--- config.mk ---
export PLATFORM = asap7
export DESIGN_NAME = legv8_sign_extend_flat
export DESIGN_NICKNAME = d
export VERILOG_FILES = /design/src/rtl/legv8_sign_extend_if.sv /design/src/rtl/legv8_sign_extend.sv /design/src/flat_wrapper.sv
export SDC_FILE = /design/constraint.sdc
export NUM_CORES = 1
export LEC_CHECK = 0
export BUFFER_PORTS_ARGS = -buffer_cell BUFx2_ASAP7_75t_R
export CAP_MARGIN = 20
export CELL_PAD_IN_SITES_DETAIL_PLACEMENT = 0
export CELL_PAD_IN_SITES_GLOBAL_PLACEMENT = 2
export CORE_UTILIZATION = 31
export CORNER = WC
export CTS_CLUSTER_DIAMETER = 10
export DETAILED_ROUTE_END_ITERATION = 16
export GPL_ROUTABILITY_DRIVEN = 0
export PLACE_DENSITY_LB_ADDON = 0.2
export SETUP_SLACK_MARGIN = 40.0
export SYNTH_ARGS = -nofsm -noshare
export SYNTH_HDL_FRONTEND = slang
export SYNTH_SLANG_ARGS = --single-unit
--- constraint.sdc ---
# times in ps, capacitances in fF
create_clock -name clk -period 370 [get_ports clk]
set_input_delay 0 -clock clk [delete_from_list [all_inputs] [get_ports clk]]
set_output_delay 0 -clock clk [all_outputs]
set_load 2 [all_outputs]
--- src/rtl/legv8_sign_extend_if.sv ---
// Interface bundle for legv8_sign_extend: the instruction input handshake
// (valid_i/instr_i) and the registered immediate result (valid_o/imm_o/fmt_o).
// The master side feeds instructions; the slave side is the extender itself.
interface legv8_sign_extend_if;
    logic        valid_i;
    logic [31:0] instr_i;
    logic        valid_o;
    logic [63:0] imm_o;
    logic [2:0]  fmt_o;

    modport master (
        output valid_i,
        output instr_i,
        input  valid_o,
        input  imm_o,
        input  fmt_o
    );

    modport slave (
        input  valid_i,
        input  instr_i,
        output valid_o,
        output imm_o,
        output fmt_o
    );
endinterface

--- src/rtl/legv8_sign_extend.sv ---
// legv8_sign_extend: LEGv8 immediate extractor/extender with one cycle latency.
// Decodes the instruction format from its opcode bits, picks that format's
// immediate field, extends it to 64 bits and registers it with the format code.
// Branch offsets leave here unshifted; the word shift lives in the branch adder.
//
// Build option: define LEGV8_SIGNED_OFFSET_EN to sign-extend the imm26, imm19
// and imm9 fields. Left undefined, those fields are zero-extended. The I-format
// imm12 is zero-extended in both builds.
module legv8_sign_extend (
    input  logic                   clk,
    input  logic                   rst_n,
    legv8_sign_extend_if.slave     bus
);

    typedef enum logic [2:0] {
        FMT_NONE  = 3'd0,
        FMT_B     = 3'd1,
        FMT_CB    = 3'd2,
        FMT_BCOND = 3'd3,
        FMT_D     = 3'd4,
        FMT_I     = 3'd5
    } fmt_e;

    logic [31:0] instr;
    logic [63:0] imm26_x;
    logic [63:0] imm19_x;
    logic [63:0] imm9_x;
    logic [63:0] imm12_x;

    logic [63:0] imm_d, imm_q;
    fmt_e        fmt_d, fmt_q;
    logic        valid_q;

    // Register numbers (Rt/Rd) sit in bits [4:0] and never reach the outputs.
    logic        unused_reg_bits;

    assign instr           = bus.instr_i;
    assign unused_reg_bits = ^instr[4:0];

`ifdef LEGV8_SIGNED_OFFSET_EN
    // Offsets are two's complement: replicate the field MSB up to bit 63.
    assign imm26_x = {{38{instr[25]}}, instr[25:0]};
    assign imm19_x = {{45{instr[23]}}, instr[23:5]};
    assign imm9_x  = {{55{instr[20]}}, instr[20:12]};
`else
    // Offsets are treated as unsigned magnitudes.
    assign imm26_x = {38'd0, instr[25:0]};
    assign imm19_x = {45'd0, instr[23:5]};
    assign imm9_x  = {55'd0, instr[20:12]};
`endif

    // Logical/arithmetic immediates are always unsigned.
    assign imm12_x = {52'd0, instr[21:10]};

    // Priority decode of the format and selection of its extended field.
    always_comb begin
        // NOTE: every output of this block gets a default first, so no path
        // through the if/else chain can leave it unassigned and infer a latch.
        fmt_d = FMT_NONE;
        imm_d = 64'd0;
        if (instr[30:26] == 5'b00101) begin
            fmt_d = FMT_B;
            imm_d = imm26_x;
        end else if (instr[31:25] == 7'b1011010) begin
            fmt_d = FMT_CB;
            imm_d = imm19_x;
        end else if (instr[31:24] == 8'b01010100) begin
            fmt_d = FMT_BCOND;
            imm_d = imm19_x;
        end else if (instr[29:24] == 6'b111000) begin
            fmt_d = FMT_D;
            imm_d = imm9_x;
        end else if (((instr[28:24] == 5'b10001) || (instr[28:24] == 5'b10010))
                     && (instr[23:22] == 2'b00)) begin
            fmt_d = FMT_I;
            imm_d = imm12_x;
        end
    end

    // Capture the decoded result on valid cycles; valid_o tracks valid_i.
    always_ff @(posedge clk or negedge rst_n) begin
        // NOTE: state is updated with non-blocking assignments so every
        // register samples pre-edge values regardless of statement order.
        if (!rst_n) begin
            imm_q   <= 64'd0;
            fmt_q   <= FMT_NONE;
            valid_q <= 1'b0;
        end else begin
            valid_q <= bus.valid_i;
            if (bus.valid_i) begin
                imm_q <= imm_d;
                fmt_q <= fmt_d;
            end
        end
    end

    assign bus.imm_o   = imm_q;
    assign bus.fmt_o   = fmt_q;
    assign bus.valid_o = valid_q;

endmodule

--- src/flat_wrapper.sv ---
// flat-port wrapper written by rule: the top's interface ports become plain ports
module legv8_sign_extend_flat 
  (clk, rst_n, bus_valid_i, bus_instr_i, bus_valid_o, bus_imm_o, bus_fmt_o);
  legv8_sign_extend_if bus_i ();
  input  logic clk;
  input  logic rst_n;
  input wire logic [$bits(bus_i.valid_i)-1:0] bus_valid_i;
  input wire logic [$bits(bus_i.instr_i)-1:0] bus_instr_i;
  output wire logic [$bits(bus_i.valid_o)-1:0] bus_valid_o;
  output wire logic [$bits(bus_i.imm_o)-1:0] bus_imm_o;
  output wire logic [$bits(bus_i.fmt_o)-1:0] bus_fmt_o;
  assign bus_i.valid_i = bus_valid_i;
  assign bus_i.instr_i = bus_instr_i;
  assign bus_valid_o = bus_i.valid_o;
  assign bus_imm_o = bus_i.imm_o;
  assign bus_fmt_o = bus_i.fmt_o;
  legv8_sign_extend u_core (.clk(clk), .rst_n(rst_n), .bus(bus_i));
endmodule
* After elaboration in Yosys (flattened, before gate mapping)
Cells that the tools add are included.
** Storage, ports and cells
- Flip-flop bits (word level) :: 68
- Output and inout port bits :: 68
- Input bits :: 35
** Cells by class
- Equal/unequal tests :: 6
- Reductions and logical operators :: 3
- Mux-type cells :: 10
** Operators by type and width (count)
- $mux 64 :: 4
- $mux 3 :: 5
- $mux 12 :: 1
- $eq 5x5->1 const B :: 2
- $eq 8x7->1 const B :: 1
- $eq 7x7->1 const B :: 1
- $eq 6x6->1 const B :: 1
- $eq 5x3->1 const B :: 1
- $logic_not 2->1 :: 1
- $logic_and 1x1->1 :: 1
- $logic_or 1x1->1 :: 1

* Logic depth before layout (Yosys ltp)
Gate-level depths: netlist (run 1).
- Depth in word-level cells :: 8
- Mapped depth :: 5
- Gate-level depth less buffers :: 4

* Worst setup path before layout (run 1)
OpenSTA, ideal clock, no wires.
- Kind :: input -> register
- Start :: input port bus_instr_i[27]
- End :: register u_core.imm_q[2], in the netlist u_core.bus.imm_o[2]
- Data required time :: 335.4 ps
- Path slack :: 125.1 ps
- Arrival time :: 210.3 ps
- Buffers on the path :: 1
- Cell stages on the path :: 5
- Setup time :: 34.6 ps
- Cells stage by stage :: INVx1 -> AND5x2 -> BUFx3 -> AND2x2 -> OA31x2
** On the way
- Longest elaborated chain between the ends :: 8
- Elaborated cells on any way between the ends :: 13
** Ends and longest elaborated chain
- from (decl) :: line flat_wrapper.sv:8 : input wire logic [$bits(bus_i.instr_i)-1:0] bus_instr_i;
- $eq 5x5->1 :: line legv8_sign_extend.sv:73 : end else if (((instr[28:24] == 5'b10001) || (instr[28:24] == 5'b10010))
- $logic_or 1x1->1 :: line legv8_sign_extend.sv:73
- $logic_and 1x1->1 :: line legv8_sign_extend.sv:74 : && (instr[23:22] == 2'b00)) begin
- $mux 12 :: line legv8_sign_extend.sv:73
- $mux 64 :: line legv8_sign_extend.sv:70 : end else if (instr[29:24] == 6'b111000) begin
- $mux 64 :: line legv8_sign_extend.sv:67 : end else if (instr[31:24] == 8'b01010100) begin
- $mux 64 :: line legv8_sign_extend.sv:64 : end else if (instr[31:25] == 7'b1011010) begin
- $mux 64 * :: line legv8_sign_extend.sv:61 : if (instr[30:26] == 5'b00101) begin
- to (signal assigned) :: line legv8_sign_extend.sv:91 : imm_q <= imm_d;
- to (decl) :: line legv8_sign_extend.sv:30 : logic [63:0] imm_d, imm_q;
Mark *: on every way between the ends. The rest lies on a longest branch, timed or not.
A chain may end at the register's enable or synchronous reset.

* Worst setup path in the final report (run 1)
- Start :: input port bus_instr_i[25]
- End :: register u_core.imm_q[0], in the netlist u_core.bus.imm_o[0]
** On the way
- Longest elaborated chain between the ends :: 8
- Elaborated cells on any way between the ends :: 12
** Ends and longest elaborated chain (line)
- $eq 5x5->1 :: legv8_sign_extend.sv:73
- $logic_or 1x1->1 :: legv8_sign_extend.sv:73
- $logic_and 1x1->1 :: legv8_sign_extend.sv:74
- $mux 12 :: legv8_sign_extend.sv:73
- $mux 64 :: legv8_sign_extend.sv:70
- $mux 64 :: legv8_sign_extend.sv:67
- $mux 64 * :: legv8_sign_extend.sv:64
- $mux 64 * :: legv8_sign_extend.sv:61
Marked as above.

==> run_results.csv, run 1 <==
group,metric,value,unit
sta,fin_crit,287,ps
floorplanning,core,96.6,um^2
sta,tightestPinTransition,209,ps
cells_and_area,n_antenna_cell,0,
pwr,power,0.167,mW
detailed_routing,vias,2532,
synthesis,synthSimpleGateAreaFrac,13.8,%
synthesis,synth_top_area_share,36.9,%
setup_path,worst_path_largest_cell_delay,90,ps
detailed_routing,ant_nets,0,
synthesis,synth_commonest_cells,"49 x BUFx2, 38 x INVx1, 30 x DFFASRHQNx1, 21 x AO21x1, 20 x OA211x2",
grt,grt_pass1_vias,2474,
synthesis,yosys-top-cells-area,"DFFASRHQNx1 37%, BUFx2 12%, OA31x2 8.5%",
clocking,cts_root_buffer,"BUFx2",
cells_and_area,final_nets,400,
clocking,cts_inserted_buffers,5,
synthesis,async_flop_share,100,%
sta,fin_setup_tns,0,ps
sta,fin_hold_ws,0.961,ps
pwr,p_leak,385,nW
placed_design,io_buffers,64,
setup_path,reg2regPathDepth,3,
sta,fin_skew,0,ps
synthesis,synthAdderAreaFrac,0,%
grt,grt_start_max_net_pins,31,
cells_and_area,final_cells,438,
detailed_routing,drc,0,
placed_design,dp.final_hpwl,572,um
synthesis,synth_top_flop_cell,"DFFASRHQNx1",
sta,relSlewSlack,34.7,%
setup_path,reg2reg_to,"u_core.bus.imm_o[7]",
synthesis,syn-cell-area,30.8,um^2
grt,gr-total-overflow,0,
run,maxCapViolCount,0,
placed_design,postPlaceCellArea,37.0,um^2
status,status,"completed",
detailed_routing,vias_per_cell,5.78,
floorplanning,rows,36,
cells_and_area,final_area,40.8,um^2
synthesis,avgSynthCellArea,0.131,um^2
floorplanning,die-area,143,um^2
floorplanning,die_w,12.0,um
synthesis,synth_seq_cells,30,
setup_path,r2r_setup_slack,143,ps
floorplanning,ios,103,
detailed_routing,dr.pass1.iters,4,
detailed_routing,wl_per_cell,1.75,um
setup_path,cp.arrival,335,ps
clocking,clk_pin_slew_worst_paths,45,ps
detailed_routing,initialDrtViolationCount,57,
clocking,cts.htree.levels,2,
worst_hold_path,min_path_type,"input port to asynchronous set/reset pin",
floorplanning,die_y,12.0,um
setup_path,critPathRequiredTime,418,ps
grt,track_usage,6.63,%
sta,finalSetupViolCount,0,
pwr,power_density,4100,nW/um^2
sta,max_freq,3480,MHz
grt,grt_pass1_wl,1180,um
cells_and_area,fin_util,42.2,%
setup_path,critPathMaxFanout,14,
setup_path,start_kind,"input port",
synthesis,synth-compound-area-share,30.4,%
sta,rsz0062_at_grt,"no",
synthesis,ys.warnings.count,1,
placed_design,dp_slack,60.8,ps
sta,finalCritPeriodShare,77.6,%
cells_and_area,area_growth_syn_to_layout,32.3,%
synthesis,ys_types,23,
synthesis,syn_inst,235,
clocking,clock_path_buffers,2,
detailed_routing,wl,768,um
synthesis,synth_top_area_cell,"DFFASRHQNx1",
synthesis,synth_xor_area_share,0.568,%
synthesis,yosysMostFrequentCell,"BUFx2",
clocking,cts_sinks,30,
setup_path,crit_type,"input port to register",
placed_design,place_inst,391,
setup_path,cpMostUsedCell,"BUFx2",
setup_path,cp_top_family,"buffers and inverters",
cells_and_area,drive_gt1_share,48.4,%
setup_path,crit_path_top_delay_cell,"AND5x2",
synthesis,ys_seq_area_share,36.9,%
floorplanning,start_util,31.9,%
sta,hold_violations,0,
setup_path,critical_path.cell_chain,"BUFx2, BUFx2, BUFx2, XOR2x1, AND5x2, AO221x2, OA31x2, BUFx2",
setup_path,path_buf_inv,4,
clocking,tritoncts,"built",
sta,finalMaxSlewViolations,0,
setup_path,crit_path_end_kind,"register",
setup_path,r2r-start,"u_core.bus.imm_o[7]",
pwr,ir_drop,1.29,mV
sta,fin_ws,83.0,ps
clocking,clkLatencyLatePin,73,ps
synthesis,synth_comb_area_leader,"compound AO/OA/AOI/OAI gates",
==> per-layer routing <==
layer  share of wire [%]  wire length [um]  global-route usage [%]  vias up
M7                     0                 0                       0        -
M6                     0                 0                       0        0
M5                   8.3                64                    3.10        0
M4                    11                87                    3.11       65
M3                    43               332                    12.4      185
M2                    37               284                    14.1     1327
M1                     -                 -                       -      955
==> tightest hold or removal path, stage by stage <==
cell and delay (ps):
BUFx2 19, BUFx2 23, BUFx2 95
==> cell usage in the layout (no fill, tap or decap), types with 3 or more instances in the layout <==
cell type	n
AND2x2	11
AND3x1	8
AND4x1	3
AND5x2	3
AO21x1	21
AO221x1	4
AO221x2	4
BUFx2	113
BUFx8	3
DFFASRHQNx1	30
INVx1	37
NAND2x1	13
OA211x2	20
OA22x2	7
OA31x2	12
TIEHIx1	30
TIELOx1	38
==> how the worst max path moves through the flow <==
| stage | from | to | slack, ps | cells past startpoint |
|---|---|---|---|---|
| global placement | bus_instr_i[29] | u_core.bus.imm_o[11] | 64 | 6 |
| detailed placement | bus_instr_i[27] | u_core.bus.imm_o[7] | 61 | 5 |
| CTS | bus_instr_i[24] | u_core.bus.imm_o[5] | 102 | 8 |
| global route | bus_instr_i[25] | u_core.bus.imm_o[5] | 84 | 8 |
| floorplan | bus_instr_i[27] | u_core.bus.imm_o[2] | 125 | 5 |
| finish | bus_instr_i[25] | u_core.bus.imm_o[0] | 83 | 8 |
==> final cells by class <==
cell class	count	area, um^2
clock buffer	8	0.889
tap	72	2.10
fill	571	55.8
multi-input combinational	113	13.8
inverter	38	1.68
timing repair buffer	109	7.96
sequential	30	11.4
tie	68	2.97
==> where the power goes <==
part	leakage [nW]	internal (mW)	switching, mW
Clock	14.6	0.0320	0.0262
Combinational	305	0.0218	0.0267
Sequential	65.2	0.0575	0.00243
==> sequential cells by signal, summed over array words and instances, names as in the netlist <==
signal,flops
u_core.bus.valid_o,1
u_core.bus.fmt_o,3
u_core.bus.imm_o,26
==> cell families after synthesis <==
kind of cell    Yosys count
compound gates           71
xor+xnor                  1
buf+inv                  90
flops                    30
other cells               2
simple gates             41
==> timing repair <==
item                      CTS  global route
setup buffers               0             0
hold endpoints to repair   57             3
hold buffers               36             3
gates resized for setup     0             0
No activity file was read; power rests on OpenSTA's default activity.
==> inputs of run 2 (changes only) <==
--- a/config.mk
+++ b/config.mk
@@ -9,7 +9,7 @@
 export CAP_MARGIN = 20
 export CELL_PAD_IN_SITES_DETAIL_PLACEMENT = 0
 export CELL_PAD_IN_SITES_GLOBAL_PLACEMENT = 2
-export CORE_UTILIZATION = 31
+export CORE_UTILIZATION = 27
 export CORNER = WC
 export CTS_CLUSTER_DIAMETER = 10
 export DETAILED_ROUTE_END_ITERATION = 16
==> constraint.sdc (replaced) <==
# times in ps, capacitances in fF
create_clock -name clk -period 258 [get_ports clk]
set_input_delay 0 -clock clk [delete_from_list [all_inputs] [get_ports clk]]
set_output_delay 0 -clock clk [all_outputs]
set_load 2 [all_outputs]
==> run 2 against run 1 <==
Cell area grew 9.6%; cell count grew 8.9%; die area grew 12%; register-to-register slack lost 110 ps; routed wire length grew 9.4%; first-iteration DRC count grew 25%; non-clock buffer count grew 33; critical path type is now register to primary output; sequential cell count is the same; clock skew is the same; clock power grew 54%; power grew 55%; sequential power grew 43%.
==> run_results.csv, run 2 (synthesized netlist as in run 1, its figures left out) <==
group,metric,value,unit
status,status,"completed",
floorplanning,die_y,12.7,um
detailed_routing,ant_nets,0,
floorplanning,start_util,27.5,%
setup_path,cp.arrival,228,ps
cells_and_area,layout_commonest_cell,"BUFx2",
setup_path,path_buf_inv,2,
clocking,cts_root_buffer,"BUFx4",
pwr,clockPowerShare,34.6,%
clocking,cts.htree.levels,2,
cells_and_area,n_antenna_cell,0,
placed_design,dp_slack,-25.7,ps
detailed_routing,vias,2693,
floorplanning,die_w,12.7,um
pwr,switching_share,31.3,%
detailed_routing,vias_per_cell,5.65,
sta,relSlewSlack,35.2,%
pwr,p_switching,0.0808,mW
setup_path,cp_top_family,"flip-flops",
sta,fin_skew,0,ps
sta,max_freq,4380,MHz
detailed_routing,drc,0,
clocking,cts_inserted_buffers,5,
setup_path,critical_path.cell_chain,"INVx1, BUFx3",
sta,finalSetupViolCount,0,
detailed_routing,wl,840,um
setup_path,crit_path_end_kind,"primary output",
sta,fin_setup_tns,0,ps
detailed_routing,initialDrtViolationCount,71,
clocking,cts_sinks,30,
cells_and_area,final_nets,433,
pwr,p_leak,487,nW
setup_path,crit_path_top_delay_cell,"DFFASRHQNx1",
pwr,power_density,5790,nW/um^2
floorplanning,ios,103,
setup_path,start_kind,"register",
pwr,ir_drop,2.43,mV
floorplanning,core,112,um^2
grt,grt_pass1_vias,2656,
worst_hold_path,min_path_type,"input port to register",
clocking,clock_path_buffers,2,
detailed_routing,dr.pass1.iters,4,
cells_and_area,final_cell_mix,"90 x BUFx2, 46 x BUFx3, 38 x TIELOx1",
sta,hold_violations,0,
sta,tightestPinTransition,207,ps
grt,grt_start_max_net_pins,31,
setup_path,cp-startpoint,"u_core.bus.imm_o[4]",
setup_path,worst_path_largest_cell_delay,100,ps
sta,rsz0062_at_grt,"yes",
floorplanning,die-area,161,um^2
cells_and_area,area_growth_syn_to_layout,45.0,%
cells_and_area,drive_gt1_share,53.9,%
grt,gr-total-overflow,0,
cells_and_area,largest_reg_flops,26,
pwr,pwr-share-seq,33.2,%
sta,fin_crit,228,ps
floorplanning,rows,39,
setup_path,r2r-start,"u_core.bus.imm_o[6]",
cells_and_area,nFillCells,674,
grt,track_usage,6.34,%
setup_path,critPathMaxFanout,2,
placed_design,io_buffers,64,
clocking,clkLatencyLatePin,76,ps
clocking,clk_pin_slew_worst_paths,31,ps
pwr,p_int,0.177,mW
setup_path,critPathRequiredTime,258,ps
sta,finalMaxSlewViolations,0,
clocking,tritoncts,"built",
placed_design,dp.final_hpwl,628,um
sta,finalCritPeriodShare,88.4,%
pwr,comb_power_share,32.2,%
run,maxCapViolCount,0,
grt,grt_pass1_wl,1300,um
setup_path,r2r_setup_slack,34,ps
setup_path,crit_type,"register to primary output",
detailed_routing,wl_per_cell,1.76,um
sta,fin_ws,29.9,ps
worst_hold_path,worstHoldStart,"bus_instr_i[23]",
-- run 2: cell types whose count changed in the layout (fill, tap and decap cells not counted) --
cell / before / now
BUFx6f: 0 / 7
BUFx10: 0 / 1
INVx2: 1 / 6
BUFx3: 1 / 46
BUFx2: 113 / 90
INVx1: 37 / 32
BUFx8: 3 / 1
BUFx4: 0 / 5
-- run 2: cell type report --
class                      count  area [um^2]  area share [%]
clock buffer                   8        0.962            2.16
inverter                      38         1.75            3.92
multi-input combinational    113         13.8            30.9
tie                           68         2.97            6.66
sequential                    30         11.4            25.5
tap                           78         2.27            5.09
timing repair buffer         142         11.5            25.8
-- run 2: worst reg2reg max path: cells and delay by family (launching register included) --
family	cells	stage delay, ps
AOI/OAI and AO/OA	1	43
buffers and inverters	1	40
DFF	1	99
and+or+nand+nor	1	18
-- run 2: per-stage QoR --
stage	total power, mW	hold WS, ps	cell area [um^2]	instances	util (%)
floorplan	0.135	-28.2	33.8	301	-
global placement	0.155	52.6	38.8	412	34.6
detailed placement	0.155	54.3	38.8	412	34.6
CTS	0.259	0.372	44.1	475	39.4
global route	0.270	0.184	44.6	477	39.9
finish	0.258	1.91	44.6	477	39.9
-- run 2: power groups by stage --
stage / logic (mW) / clock network (mW) / registers [mW]
after floorplan: 0.0468 / 0 / 0.0879
after global placement: 0.0664 / 0 / 0.0884
after detailed placement: 0.0663 / 0 / 0.0885
after CTS: 0.0813 / 0.0916 / 0.0858
after global routing: 0.0880 / 0.0956 / 0.0863
final: 0.0832 / 0.0894 / 0.0859
-- run 2: timing repair --
action | 4_1_cts | 5_1_grt
setup buffers | 27 | 2
endpoints found under the hold margin | 56 | 0
hold buffers | 28 | 0
endpoints found under the setup margin | 29 | 44
resized for setup | 28 | 19
-- run 2: metal layers --
layer	vias to the layer above	track usage, %	wire, um
M7	-	0	0
M6	0	0	0
M5	0	2.31	46
M4	66	2.63	78
M3	165	12.8	400
M2	1442	13.3	313
M1	1020	-	-
-- run 2: final timing paths --
check / end / depth (start not counted)
max in group asynchronous: u_core.bus.imm_o[24] / 3
worst min register to register: u_core.bus.imm_o[23] / 2
worst min-delay path: u_core.bus.imm_o[23] / 4
worst max-delay path: bus_imm_o[4] / 2
worst max register to register: u_core.bus.imm_o[6] / 3
min in group asynchronous: u_core.bus.imm_o[0] / 3
==> inputs of run 3 (changes only) <==
--- a/config.mk
+++ b/config.mk
@@ -11,6 +11,7 @@
 export CELL_PAD_IN_SITES_GLOBAL_PLACEMENT = 2
 export CORE_UTILIZATION = 27
 export CORNER = WC
+export CTS_BUF_LIST = BUFx8_ASAP7_75t_R
 export CTS_CLUSTER_DIAMETER = 10
 export DETAILED_ROUTE_END_ITERATION = 16
 export GPL_ROUTABILITY_DRIVEN = 0
==> constraint.sdc (replaced) <==
# times in ps, capacitances in fF
create_clock -name clk -period 258 [get_ports clk]
set_input_delay 12.9 -clock clk [delete_from_list [all_inputs] [get_ports clk]]
set_output_delay 12.9 -clock clk [all_outputs]
set_load 2 [all_outputs]
==> run 3 against run 2 <==
Sequential cell count unchanged; die area is the same; critical path depth unchanged.
==> run_results.csv, run 3 (synthesized netlist as in run 1, its figures left out) <==
group,metric,value,unit
status,status,"completed",
cells_and_area,fin_util,37.8,%
floorplanning,die_w,12.7,um
placed_design,dp.final_hpwl,606,um
detailed_routing,vias,2540,
sta,rsz0062_at_grt,"yes",
sta,finalMaxSlewViolations,0,
grt,grt_pass1_wl,1240,um
floorplanning,ios,103,
worst_hold_path,min_path_type,"input port to register",
pwr,p_leak,454,nW
cells_and_area,area_growth_syn_to_layout,37.5,%
detailed_routing,wl_per_cell,1.93,um
setup_path,critPathMaxFanout,2,
setup_path,crit_type,"register to primary output",
floorplanning,die_y,12.7,um
sta,relSlewSlack,33.9,%
detailed_routing,initialDrtViolationCount,71,
sta,fin_crit,227,ps
setup_path,crit_path_end_kind,"primary output",
floorplanning,start_util,27.5,%
detailed_routing,dr.pass1.iters,4,
detailed_routing,wl,849,um
pwr,power,0.264,mW
cells_and_area,layout_commonest_cell,"BUFx2",
sta,hold_violations,0,
pwr,ir_drop,1.99,mV
clocking,clkLatencyLatePin,66,ps
sta,finalSetupViolCount,0,
grt,gr-total-overflow,0,
cells_and_area,final_area,42.3,um^2
sta,fin_skew,0,ps
setup_path,critical_path.cell_chain,"INVx1, BUFx3",
setup_path,path_buf_inv,2,
setup_path,cp.arrival,215,ps
clocking,cts_root_buffer,"BUFx8",
setup_path,critPathRequiredTime,245,ps
cells_and_area,n_antenna_cell,0,
worst_hold_path,holdPathStages,3,
floorplanning,core,112,um^2
grt,grt_pass1_vias,2520,
cells_and_area,final_nets,396,
placed_design,postPlaceCellArea,38.3,um^2
setup_path,cp_top_family,"flip-flops",
cells_and_area,largest_reg_flops,26,
clocking,cts.htree.levels,2,
sta,fin_ws,30.5,ps
floorplanning,rows,39,
clocking,cts_inserted_buffers,5,
detailed_routing,vias_per_cell,5.77,
clocking,clk_pin_slew_worst_paths,21,ps
detailed_routing,ant_nets,0,
grt,grt_start_max_net_pins,31,
setup_path,worst_path_largest_cell_delay,97,ps
setup_path,crit_path_top_delay_cell,"DFFASRHQNx1",
setup_path,start_kind,"register",
placed_design,dp_slack,-38.9,ps
cells_and_area,drive_gt1_share,48.9,%
sta,max_freq,4400,MHz
clocking,cts_sinks,30,
setup_path,critical_path_depth,2,
clocking,tritoncts,"built",
grt,track_usage,6.08,%
sta,tightestPinTransition,211,ps
clocking,clock_path_buffers,2,
sta,finalCritPeriodShare,88.2,%
detailed_routing,drc,0,
run,maxCapViolCount,0,
setup_path,reg2regPathDepth,3,
cells_and_area,nFillCells,626,
pwr,power_density,6230,nW/um^2
placed_design,io_buffers,64,
cells_and_area,final_cell_mix,"61 x BUFx2, 38 x TIELOx1, 36 x BUFx3",
floorplanning,die-area,161,um^2
## run 3: final timing paths
| path | slack [ps] | startpoint | to |
|---|---|---|---|
| setup / recovery | 31 | u_core.bus.imm_o[8] | bus_imm_o[8] |
| hold / removal | 2 | bus_instr_i[23] | u_core.bus.imm_o[23] |
| setup reg to reg | 35 | u_core.bus.imm_o[4] | u_core.bus.imm_o[4] |
| hold reg to reg | 106 | u_core.bus.imm_o[25] | u_core.bus.imm_o[25] |
| max in group asynchronous | 204 | rst_n | u_core.bus.imm_o[13] |
| min in group asynchronous | 13 | rst_n | u_core.bus.imm_o[0] |
## run 3: metrics by stage
stage | setup TNS [ps] | hold slack [ps] | instances
after CTS | 0 | 2.49 | 437
after floorplan | 0 | -15.3 | 301
final | 0 | 1.74 | 440
after global placement | -482 | 66.4 | 404
after global routing | 0 | 3.93 | 440
after detailed placement | -482 | 65.7 | 404
## run 3: worst reg2reg max path: cells and delay by family (launching register included)
family          cells  stage delay, ps
flops               1              95
compound gates      1              43
buf+inv             1              40
simple gates        1              18
## run 3: what timing repair did
| action | 4_1_cts | 5_1_grt |
|---|---|---|
| setup buffers | 23 | 2 |
| cloned | 0 | 1 |
| setup endpoints to repair | 34 | 41 |
| resized for setup | 31 | 7 |
| hold buffers | 2 | 0 |
| endpoints found under the hold margin | 31 | 0 |
## run 3: routing by layer
layer  wire, um  track usage (%)  share of wire, %
M3          403             12.1                47
M7            0                0                 0
M6            0                0                 0
M2          330             13.1                39
M5           47             2.56               5.5
M4           68             2.06               8.0
## run 3: final cells by class
type	count	area (um^2)	area share (%)
multi-input combinational	114	14.1	33.4
sequential	30	11.4	26.9
timing repair buffer	104	8.62	20.4
tie	68	2.97	7.03
tap	78	2.27	5.37
inverter	38	1.81	4.27
clock buffer	6	1.05	2.48
clock inverter	2	0.102	0.241
## run 3: power breakdown
part | switching, mW | internal, mW | total, mW | leakage [nW]
clock network | 0.0393 | 0.0629 | 0.102 | 20.9
registers | 0.00277 | 0.0833 | 0.0861 | 65.2
logic | 0.0405 | 0.0345 | 0.0754 | 368
